==> src/rtl/nvme_ioq_mux.sv <==
// Multi-queue NVMe submission multiplexer: per-queue FIFOs, round-robin arbiter,
// per-queue modulo SQ tail counters and a single registered valid/ready output.
module nvme_ioq_mux #(
  parameter int unsigned NUM_Q      = 4,
  parameter int unsigned DATA_WIDTH = 256,
  parameter int unsigned FIFO_DEPTH = 4,
  parameter int unsigned SQ_ENTRIES = 64,
  localparam int unsigned QW = (NUM_Q > 1) ? $clog2(NUM_Q) : 1,
  localparam int unsigned TW = $clog2(SQ_ENTRIES)
) (
  input  logic                        user_clk,
  input  logic                        user_reset_n,
  input  logic                        user_lnk_up,
  input  logic [NUM_Q*DATA_WIDTH-1:0] in_data,
  input  logic [NUM_Q-1:0]            in_valid,
  output logic [NUM_Q-1:0]            in_ready,
  output logic [DATA_WIDTH-1:0]       out_data,
  output logic                        out_valid,
  input  logic                        out_ready,
  output logic [QW-1:0]               out_qid,
  output logic [TW-1:0]               out_sq_tail,
  output logic [NUM_Q-1:0]            q_empty
);

  localparam int unsigned AW = $clog2(FIFO_DEPTH);
  localparam int unsigned CW = AW + 1;
  localparam logic [CW-1:0] FULL_CNT = CW'(FIFO_DEPTH);
  localparam logic [TW-1:0] TAIL_MAX = TW'(SQ_ENTRIES - 1);
  localparam logic [QW-1:0] LAST_Q   = QW'(NUM_Q - 1);

  logic [DATA_WIDTH-1:0] mem    [NUM_Q][FIFO_DEPTH];
  logic [AW-1:0]         wr_ptr [NUM_Q];
  logic [AW-1:0]         rd_ptr [NUM_Q];
  logic [CW-1:0]         cnt    [NUM_Q];
  logic [TW-1:0]         tail   [NUM_Q];
  logic [QW-1:0]         rr_ptr;

  logic [NUM_Q-1:0] full;
  logic [NUM_Q-1:0] nonempty;
  logic [NUM_Q-1:0] push;
  logic [NUM_Q-1:0] pop;
  logic [QW-1:0]    grant;
  logic             grant_vld;
  logic             load;
  logic [TW-1:0]    tail_nxt;

  // Occupancy decode from registered counts only
  always_comb begin
    full     = '0;
    nonempty = '0;
    for (int i = 0; i < NUM_Q; i++) begin
      full[i]     = (cnt[i] == FULL_CNT);
      nonempty[i] = (cnt[i] != '0);
    end
  end

  assign in_ready = {NUM_Q{user_lnk_up}} & ~full;
  assign q_empty  = ~nonempty;
  assign push     = in_valid & in_ready;

  // Round-robin scan starting at rr_ptr
  always_comb begin
    logic [QW-1:0] idx;
    idx       = '0;
    grant     = '0;
    grant_vld = 1'b0;
    for (int k = 0; k < NUM_Q; k++) begin
      idx = QW'((32'(rr_ptr) + 32'(k)) % NUM_Q);
      if (!grant_vld && nonempty[idx]) begin
        grant     = idx;
        grant_vld = 1'b1;
      end
    end
  end

  assign load     = grant_vld & (~out_valid | out_ready);
  assign tail_nxt = (tail[grant] == TAIL_MAX) ? '0 : tail[grant] + TW'(1);

  always_comb begin
    pop = '0;
    if (load) pop[grant] = 1'b1;
  end

  // Entry storage, no reset needed: validity is tracked by the counts
  always_ff @(posedge user_clk) begin
    for (int i = 0; i < NUM_Q; i++) begin
      if (push[i]) mem[i][wr_ptr[i]] <= in_data[i*DATA_WIDTH +: DATA_WIDTH];
    end
  end

  // FIFO pointers, counts, tails and arbiter pointer; flush overrides all traffic
  always_ff @(posedge user_clk or negedge user_reset_n) begin
    if (!user_reset_n) begin
      for (int i = 0; i < NUM_Q; i++) begin
        wr_ptr[i] <= '0;
        rd_ptr[i] <= '0;
        cnt[i]    <= '0;
        tail[i]   <= '0;
      end
      rr_ptr <= '0;
    end else if (!user_lnk_up) begin
      for (int i = 0; i < NUM_Q; i++) begin
        wr_ptr[i] <= '0;
        rd_ptr[i] <= '0;
        cnt[i]    <= '0;
        tail[i]   <= '0;
      end
      rr_ptr <= '0;
    end else begin
      for (int i = 0; i < NUM_Q; i++) begin
        if (push[i]) wr_ptr[i] <= wr_ptr[i] + AW'(1);
        if (pop[i])  rd_ptr[i] <= rd_ptr[i] + AW'(1);
        case ({push[i], pop[i]})
          2'b10:   cnt[i] <= cnt[i] + CW'(1);
          2'b01:   cnt[i] <= cnt[i] - CW'(1);
          default: cnt[i] <= cnt[i];
        endcase
      end
      if (load) begin
        tail[grant] <= tail_nxt;
        rr_ptr      <= (grant == LAST_Q) ? '0 : grant + QW'(1);
      end
    end
  end

  // Output slot: loads when free or being consumed, holds under back-pressure
  always_ff @(posedge user_clk or negedge user_reset_n) begin
    if (!user_reset_n) begin
      out_valid   <= 1'b0;
      out_data    <= '0;
      out_qid     <= '0;
      out_sq_tail <= '0;
    end else if (!user_lnk_up) begin
      out_valid <= 1'b0;
    end else if (load) begin
      out_valid   <= 1'b1;
      out_data    <= mem[grant][rd_ptr[grant]];
      out_qid     <= grant;
      out_sq_tail <= tail_nxt;
    end else if (out_ready) begin
      out_valid <= 1'b0;
    end
  end

endmodule
==> config.mk <==
export PLATFORM = ihp-sg13g2
export DESIGN_NAME = nvme_ioq_mux
export DESIGN_NICKNAME = d
export VERILOG_FILES = /design/src/rtl/nvme_ioq_mux.sv
export SDC_FILE = /design/constraint.sdc
export NUM_CORES = 2
export LEC_CHECK = 0
export BUFFER_PORTS_ARGS = -buffer_cell sg13g2_buf_4
export CELL_PAD_IN_SITES_DETAIL_PLACEMENT = 0
export CELL_PAD_IN_SITES_GLOBAL_PLACEMENT = 1
export CORE_MARGIN = 20
export CORE_UTILIZATION = 50
export CTS_CLUSTER_SIZE = 5
export DETAILED_ROUTE_END_ITERATION = 10
export PLACE_DENSITY = 0.79
export SLEW_MARGIN = 10
export SYNTH_ARGS = -nofsm -noshare
export SYNTH_HDL_FRONTEND = slang
export SYNTH_SLANG_ARGS = --single-unit
==> constraint.sdc <==
create_clock -name user_clk -period 2.6 [get_ports user_clk]
set_input_delay 0.39 -clock user_clk [delete_from_list [all_inputs] [get_ports user_clk]]
set_output_delay 0.39 -clock user_clk [all_outputs]
set_load 0.01 [all_outputs]
==> ihp-sg13g2_excerpts/config.mk <==
# Some lines of ihp-sg13g2/config.mk
# A value set with ?= is a default, which the design's own settings replace.
export DONT_USE_CELLS += \
sg13g2_lgcp_1 \
sg13g2_sighold \
sg13g2_slgcp_1 \
sg13g2_dfrbp_2
export IO_PLACER_V ?= Metal2
export IO_PLACER_H ?= Metal3
export CORE_MARGIN ?= 17.5
export PLACE_DENSITY ?= 0.65
export MIN_ROUTING_LAYER    ?= Metal2
export MAX_ROUTING_LAYER    ?= Metal5
==> ihp-sg13g2_excerpts/tech.lef <==
# Some lines of ihp-sg13g2/lef/sg13g2_tech.lef
LAYER Metal1
  TYPE ROUTING ;
  DIRECTION HORIZONTAL ;
  PITCH 0.42 ;
  WIDTH 0.16 ;
END Metal1
LAYER Metal2
  TYPE ROUTING ;
  DIRECTION VERTICAL ;
  PITCH 0.48 ;
  WIDTH 0.20 ;
END Metal2
LAYER Metal3
  TYPE ROUTING ;
  DIRECTION HORIZONTAL ;
  PITCH 0.42 ;
  WIDTH 0.20 ;
END Metal3
LAYER Metal4
  TYPE ROUTING ;
  DIRECTION VERTICAL ;
  PITCH 0.48 ;
  WIDTH 0.20 ;
END Metal4
LAYER Metal5
  TYPE ROUTING ;
  DIRECTION HORIZONTAL ;
  PITCH 0.42 ;
  WIDTH 0.20 ;
END Metal5
# Some lines of ihp-sg13g2/lef/sg13g2_stdcell.lef
SITE CoreSite
  CLASS CORE ;
  SIZE 0.48 BY 3.78 ;
END CoreSite
==> ihp-sg13g2_excerpts/setRC.tcl <==
# Some lines of ihp-sg13g2/setRC.tcl
# Resistance in kohm and capacitance in pF, per um of wire. Final timing uses extracted values instead.
set_layer_rc -layer Metal2 -resistance 2.53519E-03 -capacitance 1.69121E-04
set_layer_rc -layer Metal3 -resistance 1.54329E-03 -capacitance 1.82832E-04
set_layer_rc -layer Metal4 -resistance 6.31424E-04 -capacitance 1.66454E-04
set_layer_rc -layer Metal5 -resistance 6.84051E-04 -capacitance 8.57431E-05
set_wire_rc -signal -resistance 2.07259E-03 -capacitance 1.73072E-04
set_wire_rc -clock -resistance 2.48603E-03 -capacitance 1.44812E-04
==> ihp-sg13g2_excerpts/cells.lib <==
/* Excerpt of the cell library that the flow read, with its values unchanged. It holds, for a
   selection of cell families, the type with the most total area after synthesis. It also covers
   part of the worst setup path after synthesis. Some of that path's arcs have their delay table,
   with only the index points near the path's slews and loads. Where several tables fit an arc's
   edges, the slowest sets its delay; tables that set no delay on this path are left out. Everything
   else is left out. */
/* ihp-sg13g2/lib/sg13g2_stdcell_typ_1p20V_25C.lib */
library (sg13g2_stdcell_typ_1p20V_25C) {
  delay_model : table_lookup;
  capacitive_load_unit (1,pf);
  leakage_power_unit : "1pW";
  time_unit : "1ns";
  voltage_unit : "1V";
  nom_temperature : 25;
  nom_voltage : 1.2;
  operating_conditions (sg13g2_stdcell_typ_1p20V_25C) {
    process : 1;
    temperature : 25;
    voltage : 1.2;
  }
  lu_table_template (TIMING_DELAY_7x7ds1) {
    variable_1 : input_net_transition;
    variable_2 : total_output_net_capacitance;
  }
  cell (sg13g2_a221oi_1) {
    area : 14.5152;
    pin (Y) {
      direction : "output";
      function : "!((A1*A2)+(B1*B2)+C1)";
      max_capacitance : 0.3;
      timing () {
        related_pin : "A2";
        timing_sense : negative_unate;
        timing_type : combinational;
        when : "(A1 * B1 * !B2 * !C1)";
        cell_rise (TIMING_DELAY_7x7ds1) {
          index_1 ("0.0186, 0.0966, 0.174");
          index_2 ("0.001, 0.0234");
          values ( \
            "0.118621, 0.318279", \
            "0.148888, 0.349803", \
            "0.16945, 0.373222" \
          );
        }
      }
    }
    pin (A1) {
      direction : "input";
      capacitance : 0.00296655;
      rise_capacitance : 0.00294125;
      fall_capacitance : 0.00299185;
    }
    pin (A2) {
      direction : "input";
      capacitance : 0.00300247;
      rise_capacitance : 0.00305076;
      fall_capacitance : 0.00295419;
    }
    pin (B1) {
      direction : "input";
      capacitance : 0.00292453;
      rise_capacitance : 0.00291621;
      fall_capacitance : 0.00293285;
    }
    pin (B2) {
      direction : "input";
      capacitance : 0.00302059;
      rise_capacitance : 0.00308525;
      fall_capacitance : 0.00295594;
    }
    pin (C1) {
      direction : "input";
      capacitance : 0.0028559;
      rise_capacitance : 0.00293337;
      fall_capacitance : 0.00277843;
    }
  }
  cell (sg13g2_a22oi_1) {
    area : 10.8486;
    cell_leakage_power : 138.865;
    pin (Y) {
      direction : "output";
      function : "!((A1*A2)+(B1*B2))";
      max_capacitance : 0.3;
    }
    pin (A1) {
      direction : "input";
      capacitance : 0.00310361;
      rise_capacitance : 0.00308057;
      fall_capacitance : 0.00312665;
    }
    pin (A2) {
      direction : "input";
      capacitance : 0.00309569;
      rise_capacitance : 0.00314706;
      fall_capacitance : 0.00304433;
    }
    pin (B1) {
      direction : "input";
      capacitance : 0.00303787;
      rise_capacitance : 0.00317505;
      fall_capacitance : 0.0029007;
    }
    pin (B2) {
      direction : "input";
      capacitance : 0.00301539;
      rise_capacitance : 0.00307879;
      fall_capacitance : 0.002952;
    }
  }
  cell (sg13g2_buf_1) {
    area : 7.2576;
    cell_leakage_power : 110.317;
    pin (X) {
      direction : "output";
      function : "A";
      max_capacitance : 0.3;
    }
    pin (A) {
      direction : "input";
      capacitance : 0.00226339;
      rise_capacitance : 0.00229273;
      fall_capacitance : 0.00223405;
    }
  }
  cell (sg13g2_buf_8) {
    area : 23.5872;
    pin (X) {
      direction : "output";
      function : "A";
      max_capacitance : 2.4;
      timing () {
        related_pin : "A";
        timing_sense : positive_unate;
        timing_type : combinational;
        cell_fall (TIMING_DELAY_7x7ds1) {
          index_1 ("0.0186, 0.0966");
          index_2 ("0.001, 0.1872");
          values ( \
            "0.0630408, 0.128584", \
            "0.100198, 0.166951" \
          );
        }
      }
    }
    pin (A) {
      direction : "input";
      capacitance : 0.00856578;
      rise_capacitance : 0.00870885;
      fall_capacitance : 0.00842272;
    }
  }
  cell (sg13g2_dfrbpq_1) {
    area : 48.9888;
    cell_leakage_power : 510.516;
    pin (Q) {
      direction : "output";
      function : "IQ";
      max_capacitance : 0.3;
      timing () {
        related_pin : "CLK";
        timing_sense : non_unate;
        timing_type : rising_edge;
        cell_fall (TIMING_DELAY_7x7ds1) {
          index_1 ("0.0186, 0.0966, 0.174");
          index_2 ("0.001, 0.0234");
          values ( \
            "0.154285, 0.209118", \
            "0.191894, 0.246853", \
            "0.217177, 0.272107" \
          );
        }
      }
    }
    pin (CLK) {
      direction : "input";
      capacitance : 0.00276968;
      rise_capacitance : 0.00296935;
      fall_capacitance : 0.00253673;
    }
    pin (D) {
      direction : "input";
      capacitance : 0.00141962;
      rise_capacitance : 0.00140953;
      fall_capacitance : 0.00142972;
    }
    pin (RESET_B) {
      direction : "input";
      capacitance : 0.00508666;
      rise_capacitance : 0.00509659;
      fall_capacitance : 0.00507838;
    }
    ff (IQ,IQN) {
      clear : "RESET_B'";
      clocked_on : "CLK";
      next_state : "D";
    }
  }
  cell (sg13g2_mux2_1) {
    area : 18.144;
    cell_leakage_power : 246.339;
    pin (X) {
      direction : "output";
      function : "(!S*A0)+(S*A1)";
      max_capacitance : 0.3;
    }
    pin (A0) {
      direction : "input";
      capacitance : 0.00278055;
      rise_capacitance : 0.00282301;
      fall_capacitance : 0.00273808;
    }
    pin (A1) {
      direction : "input";
      capacitance : 0.00288461;
      rise_capacitance : 0.0029269;
      fall_capacitance : 0.00284232;
    }
    pin (S) {
      direction : "input";
      capacitance : 0.00505031;
      rise_capacitance : 0.00509659;
      fall_capacitance : 0.00500403;
    }
  }
  cell (sg13g2_mux4_1) {
    area : 38.1024;
    pin (X) {
      direction : "output";
      function : "(A0*(!S0*!S1))+(A1*(S0*!S1))+(A2*(!S0*S1))+(A3*(S0*S1))";
      max_capacitance : 0.3;
      timing () {
        related_pin : "S0";
        timing_sense : negative_unate;
        timing_type : combinational;
        when : "(A2 * !A3 * S1)";
        cell_fall (TIMING_DELAY_7x7ds1) {
          index_1 ("0.0186, 0.0966");
          index_2 ("0.001, 0.0234");
          values ( \
            "0.194835, 0.275779", \
            "0.234428, 0.315231" \
          );
        }
      }
    }
    pin (A0) {
      direction : "input";
      capacitance : 0.0027824;
      rise_capacitance : 0.00282588;
      fall_capacitance : 0.00273892;
    }
    pin (A1) {
      direction : "input";
      capacitance : 0.00275974;
      rise_capacitance : 0.00280055;
      fall_capacitance : 0.00271894;
    }
    pin (A2) {
      direction : "input";
      capacitance : 0.00278105;
      rise_capacitance : 0.0028228;
      fall_capacitance : 0.0027393;
    }
    pin (A3) {
      direction : "input";
      capacitance : 0.00284281;
      rise_capacitance : 0.00288339;
      fall_capacitance : 0.00280222;
    }
    pin (S0) {
      direction : "input";
      capacitance : 0.00824878;
      rise_capacitance : 0.00983066;
      fall_capacitance : 0.0066669;
    }
    pin (S1) {
      direction : "input";
      capacitance : 0.00501805;
      rise_capacitance : 0.0050733;
      fall_capacitance : 0.0049628;
    }
  }
  cell (sg13g2_nand2_1) {
    area : 7.2576;
    cell_leakage_power : 81.2456;
    pin (Y) {
      direction : "output";
      function : "!(A*B)";
      max_capacitance : 0.3;
    }
    pin (A) {
      direction : "input";
      capacitance : 0.00288593;
      rise_capacitance : 0.00292764;
      fall_capacitance : 0.00284422;
    }
    pin (B) {
      direction : "input";
      capacitance : 0.00297812;
      rise_capacitance : 0.00309603;
      fall_capacitance : 0.0028602;
    }
  }
  cell (sg13g2_nor3_2) {
    area : 16.3296;
    pin (Y) {
      direction : "output";
      function : "!(A+B+C)";
      max_capacitance : 0.6;
      timing () {
        related_pin : "B";
        timing_sense : negative_unate;
        timing_type : combinational;
        cell_rise (TIMING_DELAY_7x7ds1) {
          index_1 ("0.0186, 0.0966");
          index_2 ("0.001, 0.0468, 0.078");
          values ( \
            "0.0646975, 0.269395, 0.406645", \
            "0.0892436, 0.298488, 0.43628" \
          );
        }
      }
    }
    pin (A) {
      direction : "input";
      capacitance : 0.00575969;
      rise_capacitance : 0.00569391;
      fall_capacitance : 0.00582547;
    }
    pin (B) {
      direction : "input";
      capacitance : 0.0057518;
      rise_capacitance : 0.00575015;
      fall_capacitance : 0.00575344;
    }
    pin (C) {
      direction : "input";
      capacitance : 0.00557185;
      rise_capacitance : 0.00574315;
      fall_capacitance : 0.00540054;
    }
  }
  cell (sg13g2_or2_1) {
    area : 9.072;
    pin (X) {
      direction : "output";
      function : "(A+B)";
      max_capacitance : 0.3;
      timing () {
        related_pin : "A";
        timing_sense : positive_unate;
        timing_type : combinational;
        cell_rise (TIMING_DELAY_7x7ds1) {
          index_1 ("0.0186, 0.0966");
          index_2 ("0.001, 0.0234");
          values ( \
            "0.0563667, 0.122341", \
            "0.0935304, 0.160028" \
          );
        }
      }
    }
    pin (A) {
      direction : "input";
      capacitance : 0.00246875;
      rise_capacitance : 0.0024593;
      fall_capacitance : 0.00247819;
    }
    pin (B) {
      direction : "input";
      capacitance : 0.00229712;
      rise_capacitance : 0.00234896;
      fall_capacitance : 0.00224527;
    }
  }
}
## The excerpt's cells in the synthesized netlist

Cells by type:

| library cell | count | area of all instances (um^2) |
|---|---|---|
| dfrbpq_1 | 4415 | 216285.6 |
| mux2_1 | 4703 | 85331.2 |
| buf_1 | 1528 | 11089.6 |
| nand2_1 | 1262 | 9159.1 |
| a22oi_1 | 821 | 8906.7 |
| mux4_1 | 199 | 7582.4 |
| a221oi_1 | 193 | 2801.4 |
| buf_8 | 98 | 2311.5 |
| or2_1 | 46 | 417.3 |
| nor3_2 | 2 | 32.7 |
| types not in the excerpt (27) | 2387 | 23144.5 |
| all cells | 15654 | 367062.0 |

## Slew, load and delay along the worst setup path after synthesis

Ideal clock, no wire load.

- Kind: reg-to-reg
- Clock arrival at the launching flip-flop: 0.0000 ns

Arc by arc:

| library cell | pins | edges | input transition (ns) | fanout | load capacitance (pF) | cell delay (ns) | arrival at the output (ns) |
|---|---|---|---|---|---|---|---|
| dfrbpq_1 | CLK -> Q | rise -> fall | 0.0000 | 1 | 0.0084 | 0.1635 | 0.1635 |
| buf_8 | A -> X | fall -> fall | 0.0358 | 8 | 0.0258 | 0.0800 | 0.2435 |
| nor3_2 | B -> Y | fall -> rise | 0.0258 | 1 | 0.0087 | 0.1015 | 0.3450 |
| buf_8 | A -> X | rise -> rise | 0.0913 | 8 | 0.0343 | 0.1044 | 0.4493 |
| a221oi_1 | A2 -> Y | rise -> fall | 0.0336 | 1 | 0.0036 | 0.0730 | 0.5224 |
| buf_4 | A -> X | fall -> fall | 0.0718 | 4 | 0.0139 | 0.0970 | 0.6193 |
| or4_1 | B -> X | fall -> fall | 0.0275 | 1 | 0.0084 | 0.2132 | 0.8325 |
| buf_8 | A -> X | fall -> fall | 0.0594 | 4 | 0.0293 | 0.0925 | 0.9250 |
| a221oi_1 | A2 -> Y | fall -> rise | 0.0278 | 1 | 0.0087 | 0.1910 | 1.1160 |
| buf_8 | A -> X | rise -> rise | 0.1780 | 9 | 0.0344 | 0.1328 | 1.2489 |
| or2_1 | A -> X | rise -> rise | 0.0376 | 1 | 0.0087 | 0.0882 | 1.3370 |
| buf_8 | A -> X | rise -> rise | 0.0462 | 4 | 0.0378 | 0.0837 | 1.4208 |
| buf_8 | A -> X | rise -> rise | 0.0333 | 7 | 0.0610 | 0.0865 | 1.5073 |
| buf_8 | A -> X | rise -> rise | 0.0439 | 10 | 0.0734 | 0.0966 | 1.6039 |
| mux4_1 | S0 -> X | rise -> fall | 0.0502 | 1 | 0.0028 | 0.2175 | 1.8214 |
| mux2_1 | A1 -> X | fall -> fall | 0.0380 | 1 | 0.0014 | 0.1063 | 1.9278 |

- Data arrival time: 1.9278 ns
- Data required time: 2.4782 ns
- Setup slack: 0.5504 ns

==> flow_summary_export.csv <==
group,metric,value,unit
sta,drv_fanout,7,
grt,grt_first_pass_wirelength,1418,mm
status,violations,"fanout limit",
logic_synthesis,syn_area,367100,um2
worst_setup_path,crit_type,"reg2reg",
clock_tree,clock-sinks,4415,
clock_tree,cts_tree,"built",
logic_synthesis,synth-seq-cells,4415,
sta,tns,0,ns
die,num_rows,225,
grt,grt_pass1_vias,151031,
sta,finalCriticalPeriod,2.452,ns
worst_setup_path,path_cells,"nor3_2 -> a221oi_1 -> buf_1 -> nor4_2 -> buf_1 -> nor2_2 -> buf_8 -> buf_4 -> buf_4 -> buf_1 -> a22oi_1 -> nand4_1 -> nand3_1 -> nand3_1",
grt,grt_max_degree,17,
layout,drive_above_1_share,14.33,%
sta,clock.fmax,407.9,MHz
sta,fin_skew,0.03196,ns
die,die_h,896.8,um
die,start_util,50.40,%
logic_synthesis,ys_warn_count,1,
worst_hold_path,hp-class,"in2reg",
worst_setup_path,crit_fanout,8,
clock_tree,cts_root_buffer,"buf_16",
sta,fin_crit_sh,94.29,%
worst_setup_path,required,3.06,ns
worst_setup_path,end_kind,"flop",
power,ir_drop,0.03477,V
grt,antenna_found_initial,150,
worst_setup_path,slowest_stage,"nand4_1",
die,die_area,804300,um2
drt,wl_per_cell,44.59,um
power,power.density,668.5,nW/um2
sta,tightest_slew,0.5823,ns
layout,fin_util,66.50,%
die,fp.coreArea,728300,um2
placed_design,placed_area,417800,um2
power,p_total,323800,uW
placed_design,gp_congestion,0.5662,
sta,rsz0062_at_grt,"no",
drt,drc,0,
power,leakage,19.77,uW
drt,antenna_left,0,
sta,drv_slew,0,
sta,relSlewSlack,76.78,%
worst_setup_path,slowest_delay,0.25,ns
worst_setup_path,crit_top_cell,"buf_1",
drt,drt-metal2-wl,498.0,mm
drt,drt-initial-drc-count,8629,
logic_synthesis,syn-instance-count,15654,
worst_setup_path,startpoint_type,"flop",
placed_design,portBuffers,1304,
worst_setup_path,r2r_setup_slack,0.15,ns
placed_design,hpwlAfterDp,804.8,mm
drt,viasPerCell,6.198,
die,io-pin-count,1305,
clock_tree,clockBufferDepth,5,
logic_synthesis,syn_area_per_cell,23.45,um2
sta,whs,0.2605,ns
layout,stdcell_area,484400,um2
die,tap_cells,0,
grt,grt_overflow_total,0,
clock_tree,cts.reportedPaths.clkPinSlew,0.02,ns
layout,areaGrowthSynthToFinish,31.94,%
layout,nNetsFinal,24176,
logic_synthesis,ys_seq_area_share,58.92,%
clock_tree,insertion_delay,0.60,ns
die,die_x,896.8,um
worst_setup_path,critPathArrivalTime,2.92,ns
clock_tree,h-tree-depth,7,
logic_synthesis,synth_cell_types,37,
logic_synthesis,synth_flop_cell,"dfrbpq_1",
status,status,"finished, violations left",
sta,setup_violations,0,
drt,wl_metal3,498.7,mm
clock_tree,numCtsBuffers,1080,
grt,grtUsageTotal,15.99,%
drt,routed_wl,1033,mm
drt,vias,143664,
sta,finalHoldViolCount,0,
drt,dr_wl_metal4,34.70,mm
drt,drtPass1Iterations,5,
job,drv_cap,0,
## metal layers
metal   vias up  share of wire, %  GRT usage, %
Metal5        -              0.21      0.006217
Metal4      245               3.4        0.5957
Metal3     3901                48         28.34
Metal2    69188                48         35.60
Metal1    70330                 -             -
## cell families (layout without fill, tap and decap cells)
kind of cell / count (synthesis) / count (layout) / share of synthesized area [%]
other: 1 / 4119 / 0.001977
buffers and inverters: 2292 / 5698 / 5.510
XOR/XNOR: 23 / 23 / 0.09095
flip-flops: 4415 / 4415 / 58.92
AO/OA/AOI/OAI: 1429 / 1429 / 4.241
AND/OR/NAND/NOR: 2592 / 2592 / 5.919
multiplexers: 4902 / 4902 / 25.31
## synth_stat cells (16+ instances only)
cell type / instances / area, um2
mux2_1: 4703 / 85330
nand4_1: 249 / 2711
buf_1: 1528 / 11090
buf_2: 491 / 4454
and2_1: 88 / 798.3
inv_1: 68 / 370.1
nor2b_1: 27 / 244.9
buf_4: 89 / 1292
nor2_1: 78 / 566.1
a22oi_1: 821 / 8907
nand3_1: 713 / 6468
nor4_1: 22 / 239.5
nor3_1: 17 / 154.2
a21o_1: 26 / 330.2
mux4_1: 199 / 7582
dfrbpq_1: 4415 / 216300
a21oi_1: 210 / 1905
buf_8: 98 / 2312
a221oi_1: 193 / 2801
o21ai_1: 179 / 1624
nand2_1: 1262 / 9159
or2_1: 46 / 417.3
nand2b_1: 57 / 517.1
xnor2_1: 16 / 232.2
## layout by cell type, fill, tap and decap left out, types with 88 or more instances in the layout
cell	Yosys	routed
a21oi_1	210	210
a221oi_1	193	193
a22oi_1	821	821
and2_1	88	88
buf_1	1528	1292
buf_16	15	1105
buf_2	491	502
buf_4	89	1509
buf_8	98	190
dfrbpq_1	4415	4415
dlygate4sd3_1	0	1029
mux2_1	4703	4703
mux4_1	199	199
nand2_1	1262	1262
nand3_1	713	713
nand4_1	249	249
o21ai_1	179	179
tiehi	1	4096
## registers in the layout (all words and copies together), names as in the netlist
register and flops:
out_data 256, rd_ptr 8, tail 24, rr_ptr 2
out_valid 1, out_sq_tail 6, cnt 12, wr_ptr 8
mem 4096, out_qid 2
## what timing repair did
item,4_1_cts,5_1_grt
gates resized for setup,0,9
pin swaps,2,2
hold buffers,1029,0
setup buffers,5,1
gates cloned,0,0
hold endpoints to repair,4114,0
setup endpoints to repair,2,131
## stage by stage
stage	instances	setup slack [ns]
3_3_place_gp	21026	-0.1852
6_report	23178	0.1485
5_1_grt	23163	0.00001110
3_5_place_dp	21027	-0.2166
2_1_floorplan	19749	0.5504
4_1_cts	23154	0.01478
## path summary, 6_finish.rpt
| path | startpoint | to | cells after the start |
|---|---|---|---|
| worst max-delay path | cnt[3] | out_data[42] | 14 |
| worst min-delay path | in_valid[2] | wr_ptr[2] | 5 |
| worst max register to register | cnt[3] | out_data[42] | 14 |
| worst min register to register | out_data[38] | out_data[38] | 2 |
| max in group asynchronous | user_reset_n | out_data[87] | 5 |
| min in group asynchronous | user_reset_n | out_data[205] | 3 |
## critical path, delay by kind of cell, from the launching register on
family          cells  cell delay, ns
flops               1            0.20
buf+inv             6            0.86
simple gates        6            0.99
compound gates      2            0.27
## power by group
| group | switching (uW) | internal, uW |
|---|---|---|
| logic | 49600 | 47300 |
| registers | 11000 | 130000 |
| clock network | 25500 | 60900 |
| total | 86100 | 238000 |
## area by class of cell
type                    instances  area, um2
clock buffers                1093      49580
multi-input cells            8946     130600
fillers                     31226     243900
repair buffers               4534      57660
flip-flops and latches       4415     216300
inverters                      71      399.2
tie cells                    4096      29730
diodes                         23      125.2
Note: power is estimated with default switching activity, not from simulation.
